**src/rtl/calendar_bcd_counter.sv**
```systemverilog
// calendar_bcd_counter
//   Day/month/year BCD calendar counter covering 01/01/00 .. 31/12/99.
//   The counter advances one day per day_inc pulse and applies the real month lengths.
//   A parallel date load is validated before it is applied.
//   Optional feature macro: CAL_LEAP_EN. When it is defined, February has 29 days in
//   2-digit leap years. When it is undefined, February always has 28 days.
//
// Ports
//   clk        in   system clock, rising edge
//   rst_n      in   asynchronous active-low reset
//   day_inc    in   advance date by one day (level-sampled every cycle)
//   load       in   load ld_day/ld_mon/ld_year (has priority over day_inc)
//   ld_day     in   BCD day   {tens, ones}
//   ld_mon     in   BCD month {tens, ones}
//   ld_year    in   BCD year  {tens, ones}
//   day_1..year_10  out  registered BCD digits
//   year_wrap  out  one-cycle pulse on the 99->00 rollover
//   load_err   out  one-cycle pulse when a load is rejected
module calendar_bcd_counter #(
  parameter logic [7:0] RST_YEAR = 8'h00
) (
  input  logic       clk,
  input  logic       rst_n,
  input  logic       day_inc,
  input  logic       load,
  input  logic [7:0] ld_day,
  input  logic [7:0] ld_mon,
  input  logic [7:0] ld_year,
  output logic [3:0] day_1,
  output logic [3:0] day_10,
  output logic [3:0] mon_1,
  output logic [3:0] mon_10,
  output logic [3:0] year_1,
  output logic [3:0] year_10,
  output logic       year_wrap,
  output logic       load_err
);

  logic [7:0] r_day, r_mon, r_year;
  logic       r_year_wrap, r_load_err;

  logic [7:0] w_day_d, w_mon_d, w_year_d;
  logic       w_year_wrap_d, w_load_err_d;
  logic       w_cur_leap, w_ld_leap;
  logic [7:0] w_cur_len, w_ld_len;
  logic       w_ld_nib_ok, w_ld_mon_ok, w_ld_day_ok, w_ld_ok;

  function automatic logic [7:0] bcd_inc(input logic [7:0] v);
    if (v[3:0] == 4'd9) bcd_inc = {v[7:4] + 4'd1, 4'd0};
    else                bcd_inc = {v[7:4], v[3:0] + 4'd1};
  endfunction

  // Month length returned as a BCD byte so it compares directly against the BCD day.
  function automatic logic [7:0] month_len(input logic [7:0] mon, input logic leap);
    case (mon)
      8'h04, 8'h06, 8'h09, 8'h11: month_len = 8'h30;
      8'h02:                      month_len = leap ? 8'h29 : 8'h28;
      default:                    month_len = 8'h31;
    endcase
  endfunction

`ifdef CAL_LEAP_EN
  // 2-digit leap rule: a year is a leap year when the BCD year is a multiple of 4.
  // With an even tens digit, the ones digit must be 0, 4 or 8.
  // With an odd tens digit, the ones digit must be 2 or 6.
  function automatic logic is_leap(input logic tens_odd, input logic [3:0] ones);
    if (tens_odd) is_leap = (ones == 4'd2) || (ones == 4'd6);
    else          is_leap = (ones == 4'd0) || (ones == 4'd4) || (ones == 4'd8);
  endfunction

  assign w_cur_leap = is_leap(r_year[4], r_year[3:0]);
  assign w_ld_leap  = is_leap(ld_year[4], ld_year[3:0]);
`else
  assign w_cur_leap = 1'b0;
  assign w_ld_leap  = 1'b0;
`endif

  assign w_cur_len = month_len(r_mon, w_cur_leap);
  assign w_ld_len  = month_len(ld_mon, w_ld_leap);

  // Once every nibble is known to be at most 9, BCD bytes compare correctly as plain unsigned values.
  assign w_ld_nib_ok = (ld_day[7:4] <= 4'd9) && (ld_day[3:0] <= 4'd9) &&
                       (ld_mon[7:4] <= 4'd9) && (ld_mon[3:0] <= 4'd9) &&
                       (ld_year[7:4] <= 4'd9) && (ld_year[3:0] <= 4'd9);
  assign w_ld_mon_ok = (ld_mon >= 8'h01) && (ld_mon <= 8'h12);
  assign w_ld_day_ok = (ld_day >= 8'h01) && (ld_day <= w_ld_len);
  assign w_ld_ok     = w_ld_nib_ok && w_ld_mon_ok && w_ld_day_ok;

  always_comb begin
    w_day_d       = r_day;
    w_mon_d       = r_mon;
    w_year_d      = r_year;
    w_year_wrap_d = 1'b0;
    w_load_err_d  = 1'b0;
    if (load) begin
      // A load always consumes the cycle, so a coincident day_inc is dropped.
      if (w_ld_ok) begin
        w_day_d  = ld_day;
        w_mon_d  = ld_mon;
        w_year_d = ld_year;
      end else begin
        w_load_err_d = 1'b1;
      end
    end else if (day_inc) begin
      if (r_day == w_cur_len) begin
        w_day_d = 8'h01;
        if (r_mon == 8'h12) begin
          w_mon_d = 8'h01;
          if (r_year == 8'h99) begin
            w_year_d      = 8'h00;
            w_year_wrap_d = 1'b1;
          end else begin
            w_year_d = bcd_inc(r_year);
          end
        end else begin
          w_mon_d = bcd_inc(r_mon);
        end
      end else begin
        w_day_d = bcd_inc(r_day);
      end
    end
  end

  always_ff @(posedge clk or negedge rst_n) begin
    if (!rst_n) begin
      r_day       <= 8'h01;
      r_mon       <= 8'h01;
      r_year      <= RST_YEAR;
      r_year_wrap <= 1'b0;
      r_load_err  <= 1'b0;
    end else begin
      r_day       <= w_day_d;
      r_mon       <= w_mon_d;
      r_year      <= w_year_d;
      r_year_wrap <= w_year_wrap_d;
      r_load_err  <= w_load_err_d;
    end
  end

  assign day_1     = r_day[3:0];
  assign day_10    = r_day[7:4];
  assign mon_1     = r_mon[3:0];
  assign mon_10    = r_mon[7:4];
  assign year_1    = r_year[3:0];
  assign year_10   = r_year[7:4];
  assign year_wrap = r_year_wrap;
  assign load_err  = r_load_err;

endmodule

```
**config.mk**
```make
export PLATFORM = ihp-sg13g2
export DESIGN_NAME = calendar_bcd_counter
export DESIGN_NICKNAME = d
export VERILOG_FILES = /design/src/rtl/calendar_bcd_counter.sv
export SDC_FILE = /design/constraint.sdc
export NUM_CORES = 1
export LEC_CHECK = 0
export BUFFER_PORTS_ARGS = -buffer_cell sg13g2_buf_2
export CAP_MARGIN = 25
export CORE_MARGIN = 22
export CORE_UTILIZATION = 56
export CTS_CLUSTER_DIAMETER = 80
export CTS_CLUSTER_SIZE = 6
export DETAILED_ROUTE_END_ITERATION = 10
export GPL_ROUTABILITY_DRIVEN = 1
export PLACE_DENSITY = 0.92
export SYNTH_ARGS = -nofsm -noshare
export SYNTH_HDL_FRONTEND = slang
export SYNTH_SLANG_ARGS = --single-unit
```
**constraint.sdc**
```tcl
create_clock -name clk -period 1.8 [get_ports clk]
set_input_delay 0.09 -clock clk [delete_from_list [all_inputs] [get_ports clk]]
set_output_delay 0.09 -clock clk [all_outputs]
set_load 0.005 [all_outputs]
```
==> results of run 1 <==
state kept, by name (all words and copies together) (netlist names):
register / flops
r_day: 8
year_wrap: 1
r_year: 8
r_mon: 8
load_err: 1
power by group through the flow:
stage          Combinational [mW]  Sequential, mW  Clock, mW
2_1_floorplan               0.181           0.898          0
3_3_place_gp                0.295           0.899          0
3_5_place_dp                0.305           0.902          0
4_1_cts                     0.307           0.891      0.237
5_1_grt                     0.341           0.896      0.259
6_report                    0.307           0.892      0.236
per-layer routing:
layer   part of all wire  vias up  GRT usage
Metal5                 0        -          0
Metal4             0.045        0    0.00294
Metal3              0.43       83      0.117
Metal2              0.52     1065      0.201
Metal1                 -     1208          -
per-stage QoR:
stage               std cells  utilization
floorplan                 290            -
global placement          351        0.658
detailed placement        351        0.658
CTS                       358        0.671
global route              358        0.671
finish                    358        0.671
Yosys cell counts (7+ instances only):
| cell | number | area [µm²] |
|---|---|---|
| nor2b_1 | 9 | 81.6 |
| or2_1 | 7 | 63.5 |
| nand3_1 | 22 | 200 |
| o21ai_1 | 25 | 227 |
| dfrbpq_1 | 26 | 1270 |
| nand2_1 | 22 | 160 |
| nand2b_1 | 10 | 90.7 |
| nor2_1 | 21 | 152 |
| nor4_1 | 7 | 76.2 |
| a22oi_1 | 16 | 174 |
| a21o_1 | 10 | 127 |
| nand4_1 | 10 | 109 |
| nor3_1 | 13 | 118 |
| a21oi_1 | 18 | 163 |
| inv_1 | 19 | 103 |
| mux2_1 | 11 | 200 |
final cells by class:
cell class,instances,area share
inverters,19,0.0233
repair buffers,74,0.142
flip-flops and latches,26,0.286
clock inverters,2,0.00245
multi-input cells,232,0.529
clock buffers,5,0.0163
cell families (layout without fill, tap and decap cells):
| kind of cell | Yosys count | count (layout) |
|---|---|---|
| AND/OR/NAND/NOR | 140 | 140 |
| flip-flops | 26 | 26 |
| XOR/XNOR | 4 | 4 |
| AO/OA/AOI/OAI | 76 | 76 |
| multiplexers | 12 | 12 |
| buffers and inverters | 32 | 100 |
worst max path at each step:
stage | from | endpoint | slack (ns) | cells after the start
after floorplan | r_mon[4] | r_mon[4] | 0.45 | 9
after global placement | r_mon[4] | r_year[5] | 0.30 | 8
after detailed placement | r_mon[0] | r_year[5] | 0.18 | 8
after CTS | r_mon[4] | r_year[5] | 0.16 | 8
after global routing | r_mon[4] | r_mon[2] | 0.04 | 8
final | r_mon[0] | r_year[5] | 0.15 | 8
critical path, delay by kind of cell, from the launching register on:
kind,cells,cell delay [ns]
compound gates,2,0.28
xor+xnor,1,0.23
buf+inv,1,0.19
flops,1,0.26
mux,1,0.16
simple gates,3,0.41
==> out/metrics.cfg, run 1 <==
[setup_path]
critPathMaxStageDelay_ns = 0.26
rr_worst_depth = 8
r2r_end = r_year[5]
path_class = flip-flop to flip-flop
path_max_fanout = 8
crit_path_start_kind = flip-flop
end_kind = flip-flop
critPathRequiredTime_ns = 1.88
slowest_stage = dfrbpq_1
cp.arrival_ns = 1.73
path_cells = nand2b_1 -> nor3_1 -> o21ai_1 -> xnor2_1 -> buf_1 -> nand3_1 -> mux2_1 -> a21o_1
r2r_slack_ns = 0.15
r2r-start = r_mon[0]

[synth]
synth_compound_gate_area_share = 0.202
synth_xor_area_frac = 0.0148
synth_area_per_cell_um2 = 13.5
synth_seq_area_share = 0.325
ys_ff_latch = 26
syn_area_mm2 = 0.00392
syn_inst = 290
ys.flop_type = dfrbpq_1
yosysWarnings = 1
syn-num-nets = 318
muxShareOfSynthArea = 0.0560
yosys.cell_types.count = 32
synthSimpleGateAreaFrac = 0.327
synth_comb_area_leader = simple AND/OR/NAND/NOR gates

[global_routing]
grt_max_degree = 9
gr-total-overflow = 0
grt_pass1_wl_um = 14400
antenna_found_initial = 0
grt_pass1_vias = 2298
track_usage = 0.0777

[drt]
vias_per_cell = 6.58
routed_wl_um = 9200
drcViolationCount = 0
ant_nets = 0
wl_metal3_um = 3990
avgRoutedWirePerCell_um = 25.7
vias = 2356
dr.pass1.iters = 4
metal2_length_um = 4800
drt_iter0_drc = 222
wl_metal4_um = 415

[cells_and_area]
n_antenna_cell = 0
fin_nets = 386
multi_input_area_mm2 = 0.00235
final_cell_mix = buf_2 (53), dfrbpq_1 (26), o21ai_1 (25), nand2_1 (22), nand3_1 (22)
final_common_cell = buf_2
post_route_cells_drive_above_1_share = 0.187
ff_latch_area_mm2 = 0.00127
design_area_mm2 = 0.00445
area_growth_pct = 13.5
fillers = 360

[timing]
rsz0062_at_grt = no
tightest_slew_ns = 0.302
finalWorstSetupSlack_ns = 0.151
fin_skew_ns = 0.00823
relSlewSlack = 0.880
slew_viol_final = 0
period_share = 0.916
fmax_ghz = 0.607
setup_tns_ns = 0
setup_viol = 0
holdWs_ns = 0.104
final_hold_viol_count = 0
drv_fanout = 0
fin_crit_ns = 1.65

[pwr]
p_leak_nw = 154
p_seq_frac = 0.622
clkPwrFrac = 0.164
combPwrFrac = 0.214
p_int_mw = 1.09
power.share.switching = 0.239
power_mw = 1.43
netSwitchingPower_mw = 0.343
p_per_area_mw_per_mm2 = 323
ir_drop_v = 0.00569

[clock_tree]
htreeDepth = 2
clock_path_buffers = 2
root_buffer = buf_4
cts_setup_buffers = 0
cts_tree = built
cts_sinks = 26
cts.reportedPaths.clkPinSlew_ns = 0.05
cts-resized-gates = 0
insertion_delay_ns = 0.20
cts_buffers = 5
cts_hold_buf = 0

[hold_path]
holdPathStages = 3
min_to = r_year[6]
min_from = ld_year[6]
hold_class = primary input to flip-flop

[place]
place_congestion = 0.518
dpl.hpwl_um = 7590
place_area_mm2 = 0.00436
pre_cts_ws_ns = 0.178
portBuffers = 53

[die]
ios = 54
row_count = 21
fp.coreArea_mm2 = 0.00663
nWellTaps = 0
die_h_um = 128
die_w_um = 128
die_area_mm2 = 0.0163
start_util = 0.591

[flow_run]
maxCapViolCount = 0

[outcome]
status = completed

No activity file was read; power rests on OpenSTA's default activity.
==> run 2: changes to the inputs <==
--- a/config.mk
+++ b/config.mk
@@ -5,6 +5,7 @@
 export SDC_FILE = /design/constraint.sdc
 export NUM_CORES = 1
 export LEC_CHECK = 0
+export ABC_CLOCK_PERIOD_IN_PS = 1800
 export BUFFER_PORTS_ARGS = -buffer_cell sg13g2_buf_2
 export CAP_MARGIN = 25
 export CORE_MARGIN = 22
@@ -13,7 +14,8 @@
 export CTS_CLUSTER_SIZE = 6
 export DETAILED_ROUTE_END_ITERATION = 10
 export GPL_ROUTABILITY_DRIVEN = 1
-export PLACE_DENSITY = 0.92
+export HOLD_SLACK_MARGIN = 0.06
+export PLACE_DENSITY = 0.81
 export SYNTH_ARGS = -nofsm -noshare
 export SYNTH_HDL_FRONTEND = slang
 export SYNTH_SLANG_ARGS = --single-unit
==> run 2 against run 1 <==
Effect of this change: sequential share of layout area rose by 0.070 points; worst setup slack lost 0.00096 ns; largest power group unchanged; cell area is 0.24% lower; clock skew is 0.0011 ns higher; clock power is 2% higher; critical path depth stayed put; die area did not move; combinational power barely moved; maximum frequency is essentially flat; via count up 0.93%; register-to-register slack about the same; first-iteration DRC count increased by 8.6%.
==> out/metrics.cfg, run 2 (synthesis results as in run 1) <==
[die]
ios = 54
die_w_um = 128
start_util = 0.591
die_h_um = 128
nWellTaps = 0
row_count = 21
fp.coreArea_mm2 = 0.00663
die_area_mm2 = 0.0163

[flow_run]
maxCapViolCount = 0

[drt]
avgRoutedWirePerCell_um = 26.7
dr.pass1.iters = 4
routed_wl_um = 9520
drcViolationCount = 0
metal2_length_um = 4860
wl_metal4_um = 530
vias_per_cell = 6.68
ant_nets = 0
wl_metal3_um = 4120
vias = 2378
drt_iter0_drc = 241

[setup_path]
cp.arrival_ns = 1.74
path_cells = xnor2_1 -> nor4_1 -> o21ai_1 -> xnor2_1 -> buf_2 -> nand2_2 -> nor4_1 -> nand3b_1
rr_worst_depth = 8
r2r_end = r_mon[2]
path_max_fanout = 8
critPathRequiredTime_ns = 1.89
crit_path_start_kind = flip-flop
slowest_stage = o21ai_1
r2r-start = r_mon[4]
startpoint = r_mon[4]
critPathMaxStageDelay_ns = 0.27
crit_cells = 8
path_buf_inv = 1
path_class = flip-flop to flip-flop
crit_end = r_mon[2]
cpLargestDelayFamily = simple AND/OR/NAND/NOR gates
r2r_slack_ns = 0.15
end_kind = flip-flop

[cells_and_area]
area_growth_pct = 13.2
post_route_cells_drive_above_1_share = 0.194
final_common_cell = buf_2
stdcell_count = 356
fin_nets = 384
final_cell_mix = buf_2 (55), dfrbpq_1 (26), o21ai_1 (25), nand2_1 (22), nand3_1 (22)
top_regs = r_day: 8 flops, r_mon: 8 flops, r_year: 8 flops
fillers = 363
n_antenna_cell = 0

[timing]
setup_viol = 0
slew_viol_final = 0
fmax_ghz = 0.606
period_share = 0.917
relSlewSlack = 0.880
fin_crit_ns = 1.65
rsz0062_at_grt = no
drv_fanout = 0
setup_tns_ns = 0
holdWs_ns = 0.104
fin_skew_ns = 0.00934
final_hold_viol_count = 0
tightest_slew_ns = 0.301

[pwr]
p_per_area_mw_per_mm2 = 325
ir_drop_v = 0.00918
p_leak_nw = 155

[clock_tree]
clock_path_buffers = 2
insertion_delay_ns = 0.20
cts_setup_buffers = 0
cts-resized-gates = 0
cts_hold_buf = 0
cts.reportedPaths.clkPinSlew_ns = 0.06
root_buffer = buf_4
cts_sinks = 26
htreeDepth = 2
cts_tree = built
cts_buffers = 5

[place]
dp.cells = 349
dpl.hpwl_um = 7620
portBuffers = 53
place_congestion = 0.526

[outcome]
status = completed

[global_routing]
grt_max_degree = 9
antenna_found_initial = 0
track_usage = 0.0803
grt_pass1_wl_um = 14600
gr-total-overflow = 0
grt_pass1_vias = 2282

[hold_path]
hold_class = primary input to flip-flop

-- run 2: per-stage QoR --
step / util / cell area, µm² / power [mW] / setup slack (ns)
2_1_floorplan: - / 3920 / 1.08 / 0.450
4_1_cts: 0.669 / 4440 / 1.44 / 0.192
3_5_place_dp: 0.657 / 4350 / 1.21 / 0.213
3_3_place_gp: 0.657 / 4350 / 1.20 / 0.266
6_report: 0.669 / 4440 / 1.44 / 0.150
5_1_grt: 0.669 / 4440 / 1.51 / 0.0842
-- run 2: worst register-to-register path: stages, from the launching register on --
cell	delay [ns]
dfrbpq_1	0.22
xnor2_1	0.12
nor4_1	0.06
o21ai_1	0.27
xnor2_1	0.27
buf_2	0.21
nand2_2	0.12
nor4_1	0.16
nand3b_1	0.11
-- run 2: where the power goes --
| part | switching, mW | internal (mW) | total, mW |
|---|---|---|---|
| combinational | 0.164 | 0.146 | 0.309 |
| clock | 0.135 | 0.106 | 0.241 |
| sequential | 0.0515 | 0.840 | 0.891 |
-- run 2: area by class of cell --
| type | instances | area [µm²] | share of cell area |
|---|---|---|---|
| clock buffers | 5 | 72.6 | 0.0164 |
| clock inverters | 2 | 10.9 | 0.00245 |
| inverters | 19 | 103 | 0.0233 |
| repair buffers | 72 | 622 | 0.140 |
| multi-input cells | 232 | 2350 | 0.530 |
| flip-flops and latches | 26 | 1270 | 0.287 |
-- run 2: layer usage --
layer   vias to the layer above  GRT usage  part of all wire
Metal1                     1199          -                 -
Metal2                     1070      0.216              0.51
Metal3                      107      0.115              0.43
Metal4                        2    0.00353             0.056
Metal5                        -          0            0.0011
-- run 2: worst min path at each step --
stage / from / to / slack (ns) / cells after the start
6_report: ld_year[6] / r_year[6] / 0.10 / 3
4_1_cts: ld_year[6] / r_year[6] / 0.1 / 3
3_5_place_dp: year_wrap / year_wrap / 0.31 / 1
2_1_floorplan: rst_n / load_err / 0.19 / 0
5_1_grt: ld_year[6] / r_year[6] / 0.11 / 3
3_3_place_gp: ld_year[6] / r_year[6] / 0.29 / 3
==> run 3: changes to the inputs <==
==> config.mk (replaced) <==
export PLATFORM = ihp-sg13g2
export DESIGN_NAME = calendar_bcd_counter
export DESIGN_NICKNAME = d
export VERILOG_FILES = /design/src/rtl/calendar_bcd_counter.sv
export SDC_FILE = /design/constraint.sdc
export NUM_CORES = 1
export LEC_CHECK = 0
export ABC_CLOCK_PERIOD_IN_PS = 2000
export BUFFER_PORTS_ARGS = -buffer_cell sg13g2_buf_2
export CAP_MARGIN = 25
export CORE_MARGIN = 22
export CORE_UTILIZATION = 60
export CTS_CLUSTER_DIAMETER = 80
export CTS_CLUSTER_SIZE = 6
export DETAILED_ROUTE_END_ITERATION = 10
export GPL_ROUTABILITY_DRIVEN = 1
export HOLD_SLACK_MARGIN = 0.06
export PLACE_DENSITY = 0.86
export REMOVE_ABC_BUFFERS = 1
export SYNTH_ARGS = -nofsm -noshare
export SYNTH_HDL_FRONTEND = slang
export SYNTH_SLANG_ARGS = --single-unit
==> constraint.sdc (replaced) <==
create_clock -name clk -period 2 [get_ports clk]
set_input_delay 0.1 -clock clk [delete_from_list [all_inputs] [get_ports clk]]
set_output_delay 0.1 -clock clk [all_outputs]
set_load 0.005 [all_outputs]
==> run 3 against run 2 <==
Effect of this change: critical path depth unchanged; power fell by 10%; clock skew decreased by 0.00055 ns; clock-buffer cell count unchanged; critical endpoint is now r_year[5]; via count rose by 2.9%; worst setup slack improved by 0.11 ns; largest cell class unchanged.
==> out/metrics.cfg, run 3 (synthesis results as in run 1) <==
[place]
place_area_mm2 = 0.00435
portBuffers = 53
place_congestion = 0.536
pre_cts_ws_ns = 0.309
dpl.hpwl_um = 7380

[timing]
relSlewSlack = 0.884
setup_tns_ns = 0
tightest_slew_ns = 0.292
final_hold_viol_count = 0
holdWs_ns = 0.0924
rsz0062_at_grt = no
fin_skew_ns = 0.00879
finalWorstSetupSlack_ns = 0.256
setup_viol = 0
slew_viol_final = 0
period_share = 0.872
fin_crit_ns = 1.74
drv_fanout = 0
fmax_ghz = 0.573

[die]
die_area_mm2 = 0.0156
fp.coreArea_mm2 = 0.00640
die_h_um = 125
nWellTaps = 0
row_count = 21
die_w_um = 125
ios = 54
start_util = 0.612

[drt]
avgRoutedWirePerCell_um = 25.8
drcViolationCount = 0
vias_per_cell = 6.87
dr.pass1.iters = 5
routed_wl_um = 9170
ant_nets = 0
vias = 2447
drt_iter0_drc = 198

[setup_path]
r2r-start = r_mon[0]
cp.arrival_ns = 1.83
rr_worst_depth = 8
r2r_slack_ns = 0.26
critPathRequiredTime_ns = 2.09
path_cells = nand2b_1 -> nor3_1 -> o21ai_1 -> xnor2_1 -> buf_1 -> nand3_1 -> mux2_1 -> a21o_1
crit_path_start_kind = flip-flop
path_class = flip-flop to flip-flop
r2r_end = r_year[5]
critPathMaxStageDelay_ns = 0.27
slowest_stage = dfrbpq_1
path_max_fanout = 8
end_kind = flip-flop

[clock_tree]
cts.reportedPaths.clkPinSlew_ns = 0.05
cts_hold_buf = 0
cts_sinks = 26
insertion_delay_ns = 0.20
clock_path_buffers = 2
root_buffer = buf_4
cts_buffers = 5
cts-resized-gates = 0
htreeDepth = 2
cts_setup_buffers = 0
cts_tree = built

[cells_and_area]
fin_nets = 384
n_antenna_cell = 0
final_common_cell = buf_2
final_cell_mix = buf_2 (53), dfrbpq_1 (26), o21ai_1 (25), nand2_1 (22), nand3_1 (22)
top_regs = r_day: 8 flops, r_mon: 8 flops, r_year: 8 flops
area_growth_pct = 13.1
design_area_mm2 = 0.00443
post_route_cells_drive_above_1_share = 0.188

[hold_path]
holdPathStages = 3
hold_class = primary input to flip-flop
min_to = r_year[6]
min_from = ld_year[6]

[global_routing]
track_usage = 0.0801
grt_max_degree = 9
grt_pass1_vias = 2277
antenna_found_initial = 0
gr-total-overflow = 0
grt_pass1_wl_um = 14300

[outcome]
status = completed

[pwr]
p_leak_nw = 143
ir_drop_v = 0.00698
p_per_area_mw_per_mm2 = 292

[flow_run]
maxCapViolCount = 0

## run 3: cell types whose count changed in the layout (fill, tap and decap cells not counted)
cell / before / now
buf_1: 17 / 19
buf_2: 55 / 53
## run 3: area by class of cell
type | count | area (µm²)
clock inverters | 2 | 10.9
fillers | 340 | 1970
inverters | 19 | 103
clock buffers | 5 | 72.6
multi-input cells | 232 | 2350
flip-flops and latches | 26 | 1270
repair buffers | 72 | 619
## run 3: how the worst max path moves through the flow
stage,cells past startpoint,slack [ns],start,endpoint
finish,8,0.26,r_mon[0],r_year[5]
detailed placement,8,0.31,r_mon[0],r_year[5]
global route,8,0.09,r_mon[0],r_year[5]
floorplan,7,0.49,r_mon[4],r_year[5]
CTS,8,0.26,r_mon[4],r_year[5]
global placement,8,0.43,r_mon[0],r_mon[4]
## run 3: per-stage QoR
step / utilization / std cells / power, mW
6_report: 0.692 / 356 / 1.29
5_1_grt: 0.692 / 356 / 1.35
4_1_cts: 0.692 / 356 / 1.29
3_5_place_dp: 0.679 / 349 / 1.08
3_3_place_gp: 0.679 / 349 / 1.08
2_1_floorplan: - / 277 / 0.953
## run 3: power breakdown
| part | switching (mW) | internal [mW] |
|---|---|---|
| clock | 0.119 | 0.0957 |
| sequential | 0.0467 | 0.756 |
| combinational | 0.146 | 0.130 |
## run 3: routing by layer
layer | vias to the layer above | wire length (µm) | GRT usage
Metal1 | 1199 | - | -
Metal2 | 1130 | 4710 | 0.207
Metal3 | 110 | 4010 | 0.123
Metal4 | 8 | 406 | 0.000912
Metal5 | - | 43 | 0
## run 3: worst max-delay path: cells and delay by family (launching register included)
family | cells | cell delay (ns)
simple gates | 3 | 0.46
flops | 1 | 0.27
compound gates | 2 | 0.26
xor+xnor | 1 | 0.25
buf+inv | 1 | 0.22
mux | 1 | 0.17
